===== config.mk =====
export PLATFORM = asap7
export DESIGN_NAME = csr_exu
export DESIGN_NICKNAME = d
export VERILOG_FILES = /design/src/rtl/csr_exu.sv
export SDC_FILE = /design/constraint.sdc
export NUM_CORES = 1
export LEC_CHECK = 0
export ABC_AREA = 1
export BUFFER_PORTS_ARGS = -buffer_cell BUFx4_ASAP7_75t_R
export CORE_MARGIN = 1.5
export CORE_UTILIZATION = 25
export CORNER = WC
export CTS_CLUSTER_SIZE = 28
export DETAILED_ROUTE_END_ITERATION = 16
export PLACE_DENSITY_LB_ADDON = 0.1
export SLEW_MARGIN = 5
export SYNTH_ARGS = -nofsm -noshare
export SYNTH_HDL_FRONTEND = slang
export SYNTH_SLANG_ARGS = --single-unit

===== constraint.sdc =====
# times in ps, capacitances in fF
create_clock -name clk -period 650 [get_ports clk]
set_clock_uncertainty 10 [all_clocks]
set_input_delay 32.5 -clock clk [delete_from_list [all_inputs] [get_ports clk]]
set_output_delay 32.5 -clock clk [all_outputs]
set_load 2 [all_outputs]

===== src/rtl/csr_exu.sv =====
// csr_exu: multi-cycle Zicsr/SYSTEM execute unit (IDLE -> EXEC -> RESP).
// Optional CSR_ADDR_CHECK_EN flags unsupported CSR addresses as illegal.
module csr_exu (
  input  logic        clk,
  input  logic        rst,
  input  logic        in_valid,
  output logic        in_ready,
  input  logic [2:0]  in_funct3,
  input  logic [1:0]  in_sys,
  input  logic [11:0] in_csr_addr,
  input  logic [4:0]  in_rs1_idx,
  input  logic [31:0] in_rs1_data,
  input  logic [4:0]  in_rd,
  input  logic [31:0] in_pc,
  output logic [11:0] csr_addr,
  input  logic [31:0] csr_rdata,
  output logic [31:0] csr_wdata,
  output logic        csr_wen,
  output logic        csr_ecall,
  output logic [31:0] pc,
  input  logic [31:0] csr_mtvec,
  input  logic [31:0] csr_mepc,
  output logic        out_valid,
  input  logic        out_ready,
  output logic [4:0]  out_rd,
  output logic        out_rd_wen,
  output logic [31:0] out_wdata,
  output logic        out_redirect,
  output logic [31:0] out_redirect_pc,
  output logic        out_illegal
);

  localparam logic [1:0] IDLE = 2'd0;
  localparam logic [1:0] EXEC = 2'd1;
  localparam logic [1:0] RESP = 2'd2;

  logic [1:0]  state;
  logic [2:0]  f3_q;
  logic [1:0]  sys_q;
  logic [11:0] addr_q;
  logic [4:0]  idx_q;
  logic [4:0]  rd_q;
  logic [31:0] data_q;
  logic [31:0] pc_q;

  logic        exec;
  logic        is_csr;
  logic        is_ecall;
  logic        is_mret;
  logic        legal;
  logic        wen_ok;
  logic [31:0] src;
  logic [31:0] nval;

  assign exec     = (state == EXEC);
  assign is_csr   = (f3_q[1:0] != 2'b00);
  assign is_ecall = (f3_q == 3'b000) && (sys_q == 2'b01);
  assign is_mret  = (f3_q == 3'b000) && (sys_q == 2'b10);
  assign src      = f3_q[2] ? {27'b0, idx_q} : data_q;

  always_comb begin
    nval = src;
    unique case (1'b1)
      f3_q[1:0] == 2'b10: nval = csr_rdata | src;
      f3_q[1:0] == 2'b11: nval = csr_rdata & ~src;
      default:            nval = src;
    endcase
  end

`ifdef CSR_ADDR_CHECK_EN
  assign legal = (addr_q == 12'h300) || (addr_q == 12'h305) ||
                 (addr_q == 12'h341) || (addr_q == 12'h342);
`else
  assign legal = 1'b1;
`endif

  // set/clear forms with a zero source field read without writing
  assign wen_ok = is_csr && legal &&
                  ((f3_q[1:0] == 2'b01) || (idx_q != 5'd0));

  assign csr_addr  = exec ? addr_q : 12'd0;
  assign csr_wdata = (exec && is_csr) ? nval : 32'd0;
  assign csr_wen   = exec && wen_ok;
  assign csr_ecall = exec && is_ecall;
  assign pc        = exec ? pc_q : 32'd0;
  assign in_ready  = (state == IDLE) && rst;
  assign out_valid = (state == RESP);

`ifdef CSR_ADDR_CHECK_EN
  always_ff @(posedge clk or negedge rst) begin
    if (!rst)
      out_illegal <= 1'b0;
    else if (exec)
      out_illegal <= is_csr && !legal;
  end
`else
  assign out_illegal = 1'b0;
`endif

  always_ff @(posedge clk or negedge rst) begin
    if (!rst) begin
      state           <= IDLE;
      f3_q            <= 3'd0;
      sys_q           <= 2'd0;
      addr_q          <= 12'd0;
      idx_q           <= 5'd0;
      rd_q            <= 5'd0;
      data_q          <= 32'd0;
      pc_q            <= 32'd0;
      out_rd          <= 5'd0;
      out_rd_wen      <= 1'b0;
      out_wdata       <= 32'd0;
      out_redirect    <= 1'b0;
      out_redirect_pc <= 32'd0;
    end else begin
      unique case (state)
        IDLE: begin
          if (in_valid) begin
            f3_q   <= in_funct3;
            sys_q  <= in_sys;
            addr_q <= in_csr_addr;
            idx_q  <= in_rs1_idx;
            rd_q   <= in_rd;
            data_q <= in_rs1_data;
            pc_q   <= in_pc;
            state  <= EXEC;
          end
        end
        EXEC: begin
          out_rd       <= rd_q;
          out_rd_wen   <= is_csr && (rd_q != 5'd0);
          out_wdata    <= (is_csr && legal) ? csr_rdata : 32'd0;
          out_redirect <= is_ecall || is_mret;
          out_redirect_pc <= is_ecall ? csr_mtvec :
                             is_mret  ? csr_mepc  : 32'd0;
          state        <= RESP;
        end
        RESP: begin
          if (out_ready)
            state <= IDLE;
        end
        default: state <= IDLE;
      endcase
    end
  end

endmodule


===== asap7_excerpts/config.mk =====
# From asap7/config.mk (excerpt)
# The design's config.mk overrides what is set with ?=.
export DONT_USE_CELLS          = *x1p*_ASAP7* *xp*_ASAP7*
export DONT_USE_CELLS          += SDF* ICG*
export MIN_ROUTING_LAYER       ?= M2
export MIN_CLK_ROUTING_LAYER   ?= M4
export MAX_ROUTING_LAYER       ?= M7

===== asap7_excerpts/tech.lef =====
# From asap7/lef/asap7_tech_1x_201209.lef (excerpt)
LAYER M2
  TYPE ROUTING ;
  DIRECTION HORIZONTAL ;
  WIDTH 0.018 ;
  PITCH 0.045 0.036 ;
END M2
LAYER M3
  TYPE ROUTING ;
  DIRECTION VERTICAL ;
  PITCH 0.036 ;
  WIDTH 0.018 ;
END M3
LAYER M4
  TYPE ROUTING ;
  DIRECTION HORIZONTAL ;
  PITCH 0.048 ;
  WIDTH 0.024 ;
END M4
LAYER M5
  TYPE ROUTING ;
  DIRECTION VERTICAL ;
  PITCH 0.048 ;
  WIDTH 0.024 ;
END M5
LAYER M6
  TYPE ROUTING ;
  DIRECTION HORIZONTAL ;
  PITCH 0.064 ;
  WIDTH 0.032 ;
END M6
LAYER M7
  TYPE ROUTING ;
  DIRECTION VERTICAL ;
  PITCH 0.064 ;
  WIDTH 0.032 ;
  TYPE ROUTING ;
  DIRECTION VERTICAL ;
END M7
# From asap7/lef/asap7sc7p5t_28_R_1x_220121a.lef (excerpt)
SITE asap7sc7p5t
  CLASS CORE ;
  SIZE 0.054 BY 0.270 ;
END asap7sc7p5t

===== asap7_excerpts/setRC.tcl =====
# From asap7/setRC.tcl (excerpt)
# Resistance in kohm and capacitance in fF, per um of wire. Final timing uses extracted values instead.
set_layer_rc -layer M2 -resistance 4.62311E-02 -capacitance 1.84542E-01
set_layer_rc -layer M3 -resistance 3.63251E-02 -capacitance 1.53955E-01
set_layer_rc -layer M4 -resistance 2.03083E-02 -capacitance 1.89434E-01
set_layer_rc -layer M5 -resistance 1.93005E-02 -capacitance 1.71593E-01
set_layer_rc -layer M6 -resistance 1.18619E-02 -capacitance 1.76146E-01
set_layer_rc -layer M7 -resistance 1.25311E-02 -capacitance 1.47030E-01
set_wire_rc -signal -resistance 3.23151E-02 -capacitance 1.73323E-01
set_wire_rc -clock -resistance 5.13971E-02 -capacitance 1.44549E-01

===== asap7_excerpts/cells.lib =====
/* An excerpt, not the whole library; the values are those that the flow read. It holds, for a
   selection of cell families, the type with the most instances after synthesis of run 1. It also
   covers part of the worst setup path after synthesis of run 1. Delay tables are given for some
   arcs of that path. All files have the units and conditions of the first. Other cells, attributes
   and tables are omitted. */
/* asap7/lib/NLDM/asap7sc7p5t_AO_RVT_SS_nldm_211120.lib.gz */
library (asap7sc7p5t_AO_RVT_SS_nldm_211120) {
  delay_model : table_lookup;
  capacitive_load_unit (1,ff);
  leakage_power_unit : "1pW";
  time_unit : "1ps";
  voltage_unit : "1V";
  nom_temperature : 100;
  nom_voltage : 0.63;
  operating_conditions (PVT_0P63V_100C) {
    process : 1;
    temperature : 100;
    voltage : 0.63;
  }
  cell (AO21x1_ASAP7_75t_R) {
    area : 0.08748;
    leakage_power () {
      value : 1595.57;
    }
    pin (Y) {
      direction : output;
      function : "(A1 * A2) + (B)";
    }
    pin (A1) {
      direction : input;
      capacitance : 0.514506;
    }
    pin (A2) {
      direction : input;
      capacitance : 0.528252;
    }
    pin (B) {
      direction : input;
      capacitance : 0.529141;
    }
  }
}
/* asap7/lib/NLDM/asap7sc7p5t_INVBUF_RVT_SS_nldm_220122.lib.gz */
library (asap7sc7p5t_INVBUF_RVT_SS_nldm_211120) {
  lu_table_template (delay_template_7x7_x1) {
    variable_1 : input_net_transition;
    variable_2 : total_output_net_capacitance;
  }
  cell (BUFx4f_ASAP7_75t_R) {
    area : 0.11664;
    pin (Y) {
      direction : output;
      function : "A";
      timing () {
        related_pin : "A";
        timing_sense : positive_unate;
        timing_type : combinational;
        cell_fall (delay_template_7x7_x1) {
          index_1 ("5, 10, 20, 40, 80, 160, 320");
          index_2 ("2.88, 5.76, 11.52, 23.04, 46.08, 92.16, 184.32");
          values ( \
            "26.1504, 30.6915, 38.5073, 52.9436, 81.122, 137.164, 249.021", \
            "27.8293, 32.3854, 40.1994, 54.6388, 82.803, 138.869, 250.723", \
            "31.4615, 36.0107, 43.8242, 58.2815, 86.4843, 142.525, 254.375", \
            "38.3985, 42.9951, 50.8029, 65.0973, 93.2747, 149.293, 261.172", \
            "48.8847, 53.7715, 61.8424, 76.4233, 104.356, 160.37, 272.261", \
            "62.7543, 67.9813, 76.5821, 91.3971, 119.476, 175.221, 286.27", \
            "80.4485, 86.4202, 95.6443, 110.902, 139.19, 195.069, 306.917" \
          );
        }
      }
    }
    pin (A) {
      direction : input;
      capacitance : 0.948612;
    }
  }
  cell (INVx1_ASAP7_75t_R) {
    area : 0.04374;
    leakage_power () {
      value : 707.158;
    }
    pin (Y) {
      direction : output;
      function : "!A";
    }
    pin (A) {
      direction : input;
      capacitance : 0.578766;
    }
  }
}
/* asap7/lib/NLDM/asap7sc7p5t_SEQ_RVT_SS_nldm_220123.lib */
library (asap7sc7p5t_SEQ_RVT_SS_nldm_220123) {
  cell (DFFASRHQNx1_ASAP7_75t_R) {
    area : 0.37908;
    leakage_power () {
      value : 4004.39;
    }
    pin (QN) {
      direction : output;
      function : "IQN";
    }
    pin (CLK) {
      direction : input;
      capacitance : 0.433982;
    }
    pin (D) {
      direction : input;
      capacitance : 0.527811;
    }
    pin (RESETN) {
      direction : input;
      capacitance : 0.704025;
    }
    pin (SETN) {
      direction : input;
      capacitance : 1.02641;
    }
    ff (IQN,IQNN) {
      clear : "!SETN";
      clocked_on : "CLK";
      next_state : "!D";
      preset : "!RESETN";
    }
  }
}
/* asap7/lib/NLDM/asap7sc7p5t_SIMPLE_RVT_SS_nldm_211120.lib.gz */
library (asap7sc7p5t_SIMPLE_RVT_SS_nldm_211120) {
  lu_table_template (delay_template_7x7_x1) {
    variable_1 : input_net_transition;
    variable_2 : total_output_net_capacitance;
  }
  cell (AND3x1_ASAP7_75t_R) {
    area : 0.08748;
    leakage_power () {
      value : 1507.8;
    }
    pin (Y) {
      direction : output;
      function : "(A * B * C)";
    }
    pin (A) {
      direction : input;
      capacitance : 0.548668;
    }
    pin (B) {
      direction : input;
      capacitance : 0.511133;
    }
    pin (C) {
      direction : input;
      capacitance : 0.510343;
    }
  }
  cell (NOR2x1_ASAP7_75t_R) {
    area : 0.08748;
    leakage_power () {
      value : 1352.53;
    }
    pin (Y) {
      direction : output;
      function : "(!A * !B)";
    }
    pin (A) {
      direction : input;
      capacitance : 0.940205;
    }
    pin (B) {
      direction : input;
      capacitance : 0.955654;
    }
  }
  cell (NOR2x2_ASAP7_75t_R) {
    area : 0.1458;
    pin (Y) {
      direction : output;
      function : "(!A * !B)";
      timing () {
        related_pin : "B";
        timing_sense : negative_unate;
        timing_type : combinational;
        cell_fall (delay_template_7x7_x1) {
          index_1 ("5, 10, 20, 40, 80, 160, 320");
          index_2 ("1.44, 2.88, 5.76, 11.52, 23.04, 46.08, 92.16");
          values ( \
            "10.3059, 13.9895, 21.1008, 35.1225, 63.0514, 118.84, 230.519", \
            "12.0117, 15.7406, 22.9417, 36.9486, 64.8714, 120.69, 232.24", \
            "15.6109, 19.4243, 26.5561, 40.7421, 68.6444, 124.404, 235.833", \
            "20.764, 25.9905, 34.0992, 48.1849, 76.2921, 132.044, 243.336", \
            "28.0662, 35.3628, 46.5631, 63.4651, 91.5749, 147.092, 258.34", \
            "38.5984, 48.7032, 64.3616, 87.7314, 122.444, 178.716, 288.761", \
            "54.1154, 67.5355, 89.3344, 121.215, 169.709, 239.811, 352.845" \
          );
        }
      }
    }
    pin (A) {
      direction : input;
      capacitance : 1.81013;
    }
    pin (B) {
      direction : input;
      capacitance : 1.92722;
    }
  }
}

* Cells and area after synthesis of run 1, for the excerpt's cell types
** Cells by type
- DFFASRHQNx1 :: number 164, area 62.169 µm²
- NOR2x1 :: number 143, area 12.510 µm²
- INVx1 :: number 107, area 4.680 µm²
- AO21x1 :: number 99, area 8.661 µm²
- AND3x1 :: number 61, area 5.336 µm²
- NOR2x2 :: number 4, area 0.583 µm²
- BUFx4f :: number 3, area 0.350 µm²
- other types (24) :: number 323, area 38.797 µm²
- all cells :: number 904, area 133.086 µm²

* Slew, load and delay along the worst setup path after synthesis of run 1
OpenSTA, ideal clock, no wires.
** Start of the path
- Path type :: register to output
- Launch clock arrival :: 0.0 ps
** Arc by arc
- DFFASRHQNx1 :: timing arc CLK -> QN, edges rise -> fall, input transition 0.0 ps, fanout 4, output load 5.51 fF, cell delay 120.8 ps
- NAND3x2 :: timing arc B -> Y, edges fall -> rise, input transition 84.7 ps, fanout 3, output load 4.21 fF, cell delay 54.4 ps
- NOR2x2 :: timing arc B -> Y, edges rise -> fall, input transition 60.0 ps, fanout 6, output load 6.63 fF, cell delay 42.7 ps
- BUFx4f :: timing arc A -> Y, edges fall -> fall, input transition 47.3 ps, fanout 10, output load 11.34 fF, cell delay 52.6 ps
- AND2x2 :: timing arc B -> Y, edges fall -> fall, input transition 35.6 ps, fanout 1, output load 2.00 fF, cell delay 41.1 ps
** End of the path
- Data arrival time :: 311.6 ps
- Data required time :: 607.5 ps
- Path slack :: 295.9 ps

==> out/results.tsv, run 1 <==
stage	metric	value	unit
status	status	finished clean	
sta	final worst-path cycle share	0.944	
floorplan	number of core rows	85	
cells_and_area	# diodes	0	
global_routing	vias in the first global route	10900	
cells_and_area	Finished Layout Cells	2087	
sta	Slew headroom	0.212	
worst_setup_path	Crit Path Max Fanout	28	
job	max cap viols	0	
power	maximum vdd drop	2.69	mV
global_routing	largest net degree at the start of global routing	65	
hold_path	Hold Crit Class	in -> reg	
placed_design	Place WS	152	ps
logic_synthesis	top-area cell type share of the netlist area	0.467	
worst_setup_path	Worst setup SP type	flip-flop	
sta	Sum Neg Setup Slack	0	ps
logic_synthesis	library cells used by synthesis	31	
routing	routed len/inst	2.10	um
cells_and_area	most common cell after layout, fill and taps aside	BUFx2	
clocking	clock transition at the registers of the reported paths	19	ps
cells_and_area	Total Nets Final	2095	
clocking	CTS tree	done	
clocking	H-tree depth	4	
floorplan	I/O pin count	343	
cells_and_area	filler instances	2935	
sta	unrepaired setup endpoints after global routing	no	
routing	Vias/cell	5.88	
worst_setup_path	Crit. End Element	output port	
clocking	clock tree sinks	164	
cells_and_area	final non-filler cell area	220	um^2
logic_synthesis	synthesized area	133	um^2
routing	DRC Markers	0	
placed_design	Post-DP Area	175	um^2
logic_synthesis	Mean Syn Cell Area	0.147	um^2
routing	post-route M2 wirelength	1690	um
worst_setup_path	CP bufs+invs	2	
logic_synthesis	most area-consuming cells after synthesis	DFFASRHQNx1 47%, NOR2x1 9.4%, AO21x1 6.5%	
power	pwr dens	7260	nW/um^2
clocking	maximum clock insertion buffer count	2	
cells_and_area	fin util	0.416	
worst_setup_path	Critical Path RT	608	ps
placed_design	hpwl dp	3010	um
sta	worst slew pin tran	252	ps
placed_design	Port-buffer cells	341	
worst_setup_path	Slowest cell on crit path	DFFASRHQNx1	
logic_synthesis	Synth Warn #	1	
floorplan	Die Width	26.1	um
floorplan	core area	529	um^2
power	Tot Pwr	1.60	mW
logic_synthesis	Synth Register Bits	164	
cells_and_area	area grow syn2layout	65.4	%
power	Leakage Power	2660	nW
routing	via count	12300	
sta	Tmin final	614	ps
clocking	setup bufs post-CTS	0	
logic_synthesis	area leader, netlist	DFFASRHQNx1	
cells_and_area	commonest non-fill, non-tap cells in the layout	533 x BUFx2, 340 x BUFx4, 164 x DFFASRHQNx1, 164 x TIEHIx1, 143 x NOR2x1	
sta	Max Fclk	1.63	GHz
routing	remaining antenna violation count	0	
clocking	CTS Buf Count	17	
sta	Slew Viols, Final	0	
placed_design	placed cell count	1527	
sta	Hold Slack	5.88	ps
logic_synthesis	sequential share of the synthesized area	0.467	
placed_design	routability congestion estimate	0.538	
worst_setup_path	critical path type	reg -> out	
floorplan	Die Ht	26.1	um
sta	final setup vio count	0	
clocking	Worst-Skew Late Latency	118	ps
global_routing	total track usage	0.0768	
routing	drt pass-1 iters	5	
worst_setup_path	critical-path cell list	NOR2x2 > INVx1 > OAI21x1 > AOI21x1 > BUFx4	
floorplan	Die Area	680	um^2
sta	Setup WS post-layout	36.3	ps
worst_setup_path	Arrival @ worst endpoint	571	ps
logic_synthesis	Mapped Cells	904	
routing	M4 wire length	382	um
clocking	Root Buffer Master	BUFx8	
worst_setup_path	crit-path leading delay family	buffers and inverters	
cells_and_area	layout cell share with drive strength beyond 1	0.515	
global_routing	first-pass GRT wire length	6350	um
routing	final WL	4380	um
global_routing	grt total ovfl	0	
sta	final hold viol count	0	
floorplan	Initial Util	0.251	
routing	M3 routed WL	2060	um
worst_setup_path	CP peak stage delay	142	ps
routing	Detailed Route Iter0 Violations	169	
==> layout make-up <==
| type | instances | area [um^2] | share of cell area |
|---|---|---|---|
| well taps | 170 | 4.96 | 0.0225 |
| inverters | 110 | 4.96 | 0.0225 |
| clock buffers | 22 | 6.04 | 0.0274 |
| clock inverters | 10 | 0.875 | 0.00397 |
| flip-flops and latches | 164 | 62.2 | 0.282 |
| tie cells | 165 | 7.22 | 0.0328 |
| multi-input cells | 559 | 58.5 | 0.266 |
| repair buffers | 887 | 75.5 | 0.343 |
==> tightest hold or removal path, delay by kind of cell <==
kind / cells / cell delay [ps]
AO/OA/AOI/OAI: 1 / 31
buffers and inverters: 3 / 90
==> synth_stat cells (all sizes together) <==
cell / count
AND4: 1
NAND3: 33
AO21: 99
AOI21: 38
AND2: 36
AO22: 32
BUF: 69
NOR3: 26
NOR2: 147
DFFASRHQN: 164
OR2: 1
OAI22: 1
INV: 110
NAND2: 46
TIEHI: 1
OAI21: 11
TIELO: 1
AND3: 62
AOI22: 26
==> cell families after synthesis <==
kind of cell           share of synthesized area
other                                   0.000657
AOI/OAI and AO/OA                          0.171
buffers and inverters                     0.0930
DFF                                        0.467
and+or+nand+nor                            0.268
==> layer usage <==
layer  track usage  up-vias  part of all wire
M7               0        -                 0
M6               0        0                 0
M5          0.0358        2             0.058
M4          0.0345      234             0.087
M3           0.145      601              0.47
M2           0.164     6672              0.39
M1               -     4765                 -
==> final timing paths <==
check,cells past startpoint,endpoint,from,slack (ps)
max reg2reg,7,out_redirect_pc[27],f3_q[1],140
max in group asynchronous,5,out_wdata[11],rst,509
min,4,f3_q[0],in_funct3[0],6
min in group asynchronous,5,data_q[17],rst,24
min reg2reg,1,out_rd_wen,out_rd_wen,74
max,5,csr_wdata[1],f3_q[1],36
==> timing repair <==
item                                   in CTS  in global routing
hold buffers                              314                214
endpoints found under the hold margin     204                 59
setup endpoints to repair                   0                  3
==> power by group <==
part	switching [mW]	total, mW	internal (mW)
registers	0.0717	0.459	0.387
logic	0.425	0.873	0.446
clock network	0.106	0.266	0.160
==> flip-flops by register name (all words and copies together), names as in the netlist <==
name,cells
data_q,32
out_redirect_pc,32
out_wdata,32
pc_q,32
addr_q,12
idx_q,5
out_rd,5
rd_q,5
f3_q,3
state,2
sys_q,2
out_rd_wen,1
out_redirect,1
Note: power is estimated with default switching activity, not from simulation.
==> run 2, diff against run 1 <==
==> constraint.sdc (replaced) <==
# times in ps, capacitances in fF
create_clock -name clk -period 760 [get_ports clk]
set_clock_uncertainty 10 [all_clocks]
set_input_delay 38 -clock clk [delete_from_list [all_inputs] [get_ports clk]]
set_output_delay 38 -clock clk [all_outputs]
set_load 2 [all_outputs]
==> out/results.tsv, run 2 (synthesis results as in run 1) <==
stage	metric	value	unit	change
floorplan	Initial Util	0.251		unchanged
floorplan	Die Ht	26.1	um	unchanged
worst_setup_path	Arrival @ worst endpoint	596	ps	was 571 ps
cells_and_area	layout cell share with drive strength beyond 1	0.498		was 0.515
clocking	CTS Buf Count	17		unchanged
clocking	clock tree sinks	164		unchanged
global_routing	total track usage	0.0770		was 0.0768
routing	top layer in use	M7		
cells_and_area	filler instances	2875		was 2,935
routing	routed len/inst	2.18	um	was 2.10 um
clocking	Root Buffer Master	BUFx8		unchanged
cells_and_area	most common cell after layout, fill and taps aside	BUFx2		unchanged
sta	worst slew pin tran	258	ps	was 252 ps
floorplan	I/O pin count	343		unchanged
worst_setup_path	Critical Path RT	712	ps	was 608 ps
cells_and_area	final non-filler cell area	216	um^2	was 220 um^2
sta	Tmin final	644	ps	
sta	final worst-path cycle share	0.848		
worst_setup_path	Crit Path Max Fanout	28		unchanged
floorplan	Die Area	680	um^2	unchanged
clocking	maximum clock insertion buffer count	2		unchanged
sta	Slew Viols, Final	0		unchanged
sta	final setup vio count	0		unchanged
cells_and_area	# diodes	0		unchanged
routing	Vias/cell	5.94		was 5.88
routing	drt pass-1 iters	6		was 5
worst_setup_path	Worst setup SP type	flip-flop		unchanged
worst_setup_path	critical-path cell list	NOR2x2 > INVx1 > OAI21x1 > AOI21x1 > BUFx4		unchanged
worst_setup_path	CP peak stage delay	147	ps	was 142 ps
floorplan	core area	529	um^2	unchanged
cells_and_area	Total Nets Final	2032		was 2,095
global_routing	first-pass GRT wire length	6320	um	was 6350 um
global_routing	vias in the first global route	10900		about the same
clocking	CTS tree	done		unchanged
placed_design	routability congestion estimate	0.546		was 0.538
power	maximum vdd drop	1.70	mV	was 2.69 mV
power	pwr dens	6170	nW/um^2	was 7260 nW/um^2
cells_and_area	fin util	0.407		was 0.416
clocking	H-tree depth	4		unchanged
routing	final WL	4400	um	was 4380 um
worst_setup_path	Crit. End Element	output port		unchanged
routing	post-route M2 wirelength	1730	um	was 1690 um
placed_design	Port-buffer cells	341		unchanged
sta	Slew headroom	0.194		was 0.212
placed_design	hpwl dp	2970	um	was 3010 um
routing	via count	12000		was 12,300
placed_design	placed cell count	1525		was 1,527
worst_setup_path	Slowest cell on crit path	DFFASRHQNx1		unchanged
status	status	finished clean		unchanged
cells_and_area	Finished Layout Cells	2024		was 2,087
clocking	clock transition at the registers of the reported paths	19	ps	about the same
sta	final hold viol count	0		unchanged
hold_path	Hold Crit Class	in -> reg		unchanged
routing	DRC Markers	0		unchanged
placed_design	Post-DP Area	174	um^2	was 175 um^2
power	Leakage Power	2570	nW	was 2660 nW
routing	M3 routed WL	2020	um	was 2060 um
job	max cap viols	0		unchanged
cells_and_area	commonest non-fill, non-tap cells in the layout	475 x BUFx2, 340 x BUFx4, 164 x DFFASRHQNx1, 164 x TIEHIx1, 143 x NOR2x1		was 533 x BUFx2, 340 x BUFx4, 164 x DFFASRHQNx1, 164 x TIEHIx1, 143 x NOR2x1
routing	remaining antenna violation count	0		unchanged
cells_and_area	area grow syn2layout	62.0	%	was 65.4%
global_routing	grt total ovfl	0		unchanged
floorplan	number of core rows	85		unchanged
worst_setup_path	crit-path leading delay family	flip-flops		was buffers and inverters
worst_setup_path	CP bufs+invs	2		unchanged
sta	Max Fclk	1.55	GHz	
routing	Detailed Route Iter0 Violations	210		was 169
clocking	Worst-Skew Late Latency	117	ps	was 118 ps
sta	Sum Neg Setup Slack	0	ps	unchanged
global_routing	largest net degree at the start of global routing	79		was 65
floorplan	Die Width	26.1	um	unchanged
worst_setup_path	critical path type	reg -> out		unchanged
routing	M4 wire length	373	um	was 382 um
sta	unrepaired setup endpoints after global routing	no		unchanged
-- run 2: cell types whose count changed in the layout (fill, tap and decap cells not counted) --
| cell | delta |
|---|---|
| INVx3 | -4 |
| BUFx5 | -1 |
| INVx5 | -3 |
| BUFx2 | -58 |
| INVx4 | +2 |
| BUFx10 | +1 |
-- run 2: path summary, 6_finish.rpt --
| path | start | endpoint | slack [ps] | cells past startpoint |
|---|---|---|---|---|
| max | f3_q[1] | csr_wdata[0] | 116 | 5 |
| min | csr_mepc[11] | out_redirect_pc[11] | 7 | 5 |
| max reg2reg | state[1] | addr_q[1] | 182 | 6 |
| min reg2reg | out_rd_wen | out_rd_wen | 74 | 1 |
| max in group asynchronous | rst | out_wdata[14] | 636 | 4 |
| min in group asynchronous | rst | rd_q[4] | 23 | 4 |
-- run 2: report_power, final --
| part | internal (mW) | switching, mW |
|---|---|---|
| combinational | 0.348 | 0.353 |
| sequential | 0.331 | 0.0618 |
| clock | 0.145 | 0.0890 |
| total | 0.824 | 0.503 |
-- run 2: repair_timing --
item	CTS	global route
hold buffers	312	155
setup buffers	0	0
hold endpoints to repair	182	86
resized for setup	0	0
endpoints found under the setup margin	0	0
-- run 2: layout make-up --
class                           instances  area, um^2  area share
Timing Repair Buffer                  824        70.7       0.328
Clock inverter                          5       0.452     0.00210
Inverter                              110        4.96      0.0230
Multi-Input combinational cell        559        58.5       0.271
Clock buffer                           27        6.63      0.0308
Sequential cell                       164        62.2       0.288
Tie cell                              165        7.22      0.0335
Tap cell                              170        4.96      0.0230
-- run 2: worst min-delay path, delay by kind of cell --
kind,cells,cell delay (ps)
AND/OR/NAND/NOR,2,40
buffers and inverters,2,60
AO/OA/AOI/OAI,1,18
-- run 2: layer usage --
layer,vias up,track usage
M1,4639,-
M2,6555,0.166
M3,579,0.143
M4,238,0.0369
M5,2,0.0338
M6,2,0
M7,-,0.000909
-- run 2: metrics by stage --
step                      setup WS [ps]  power [mW]  hold WS (ps)
after global placement              219        1.02          37.9
after detailed placement            216        1.02          38.3
after global routing               68.2        1.39        -0.377
after CTS                          98.3        1.32         -51.2
final                               116        1.33          7.24
after floorplan                     400       0.851        -0.248
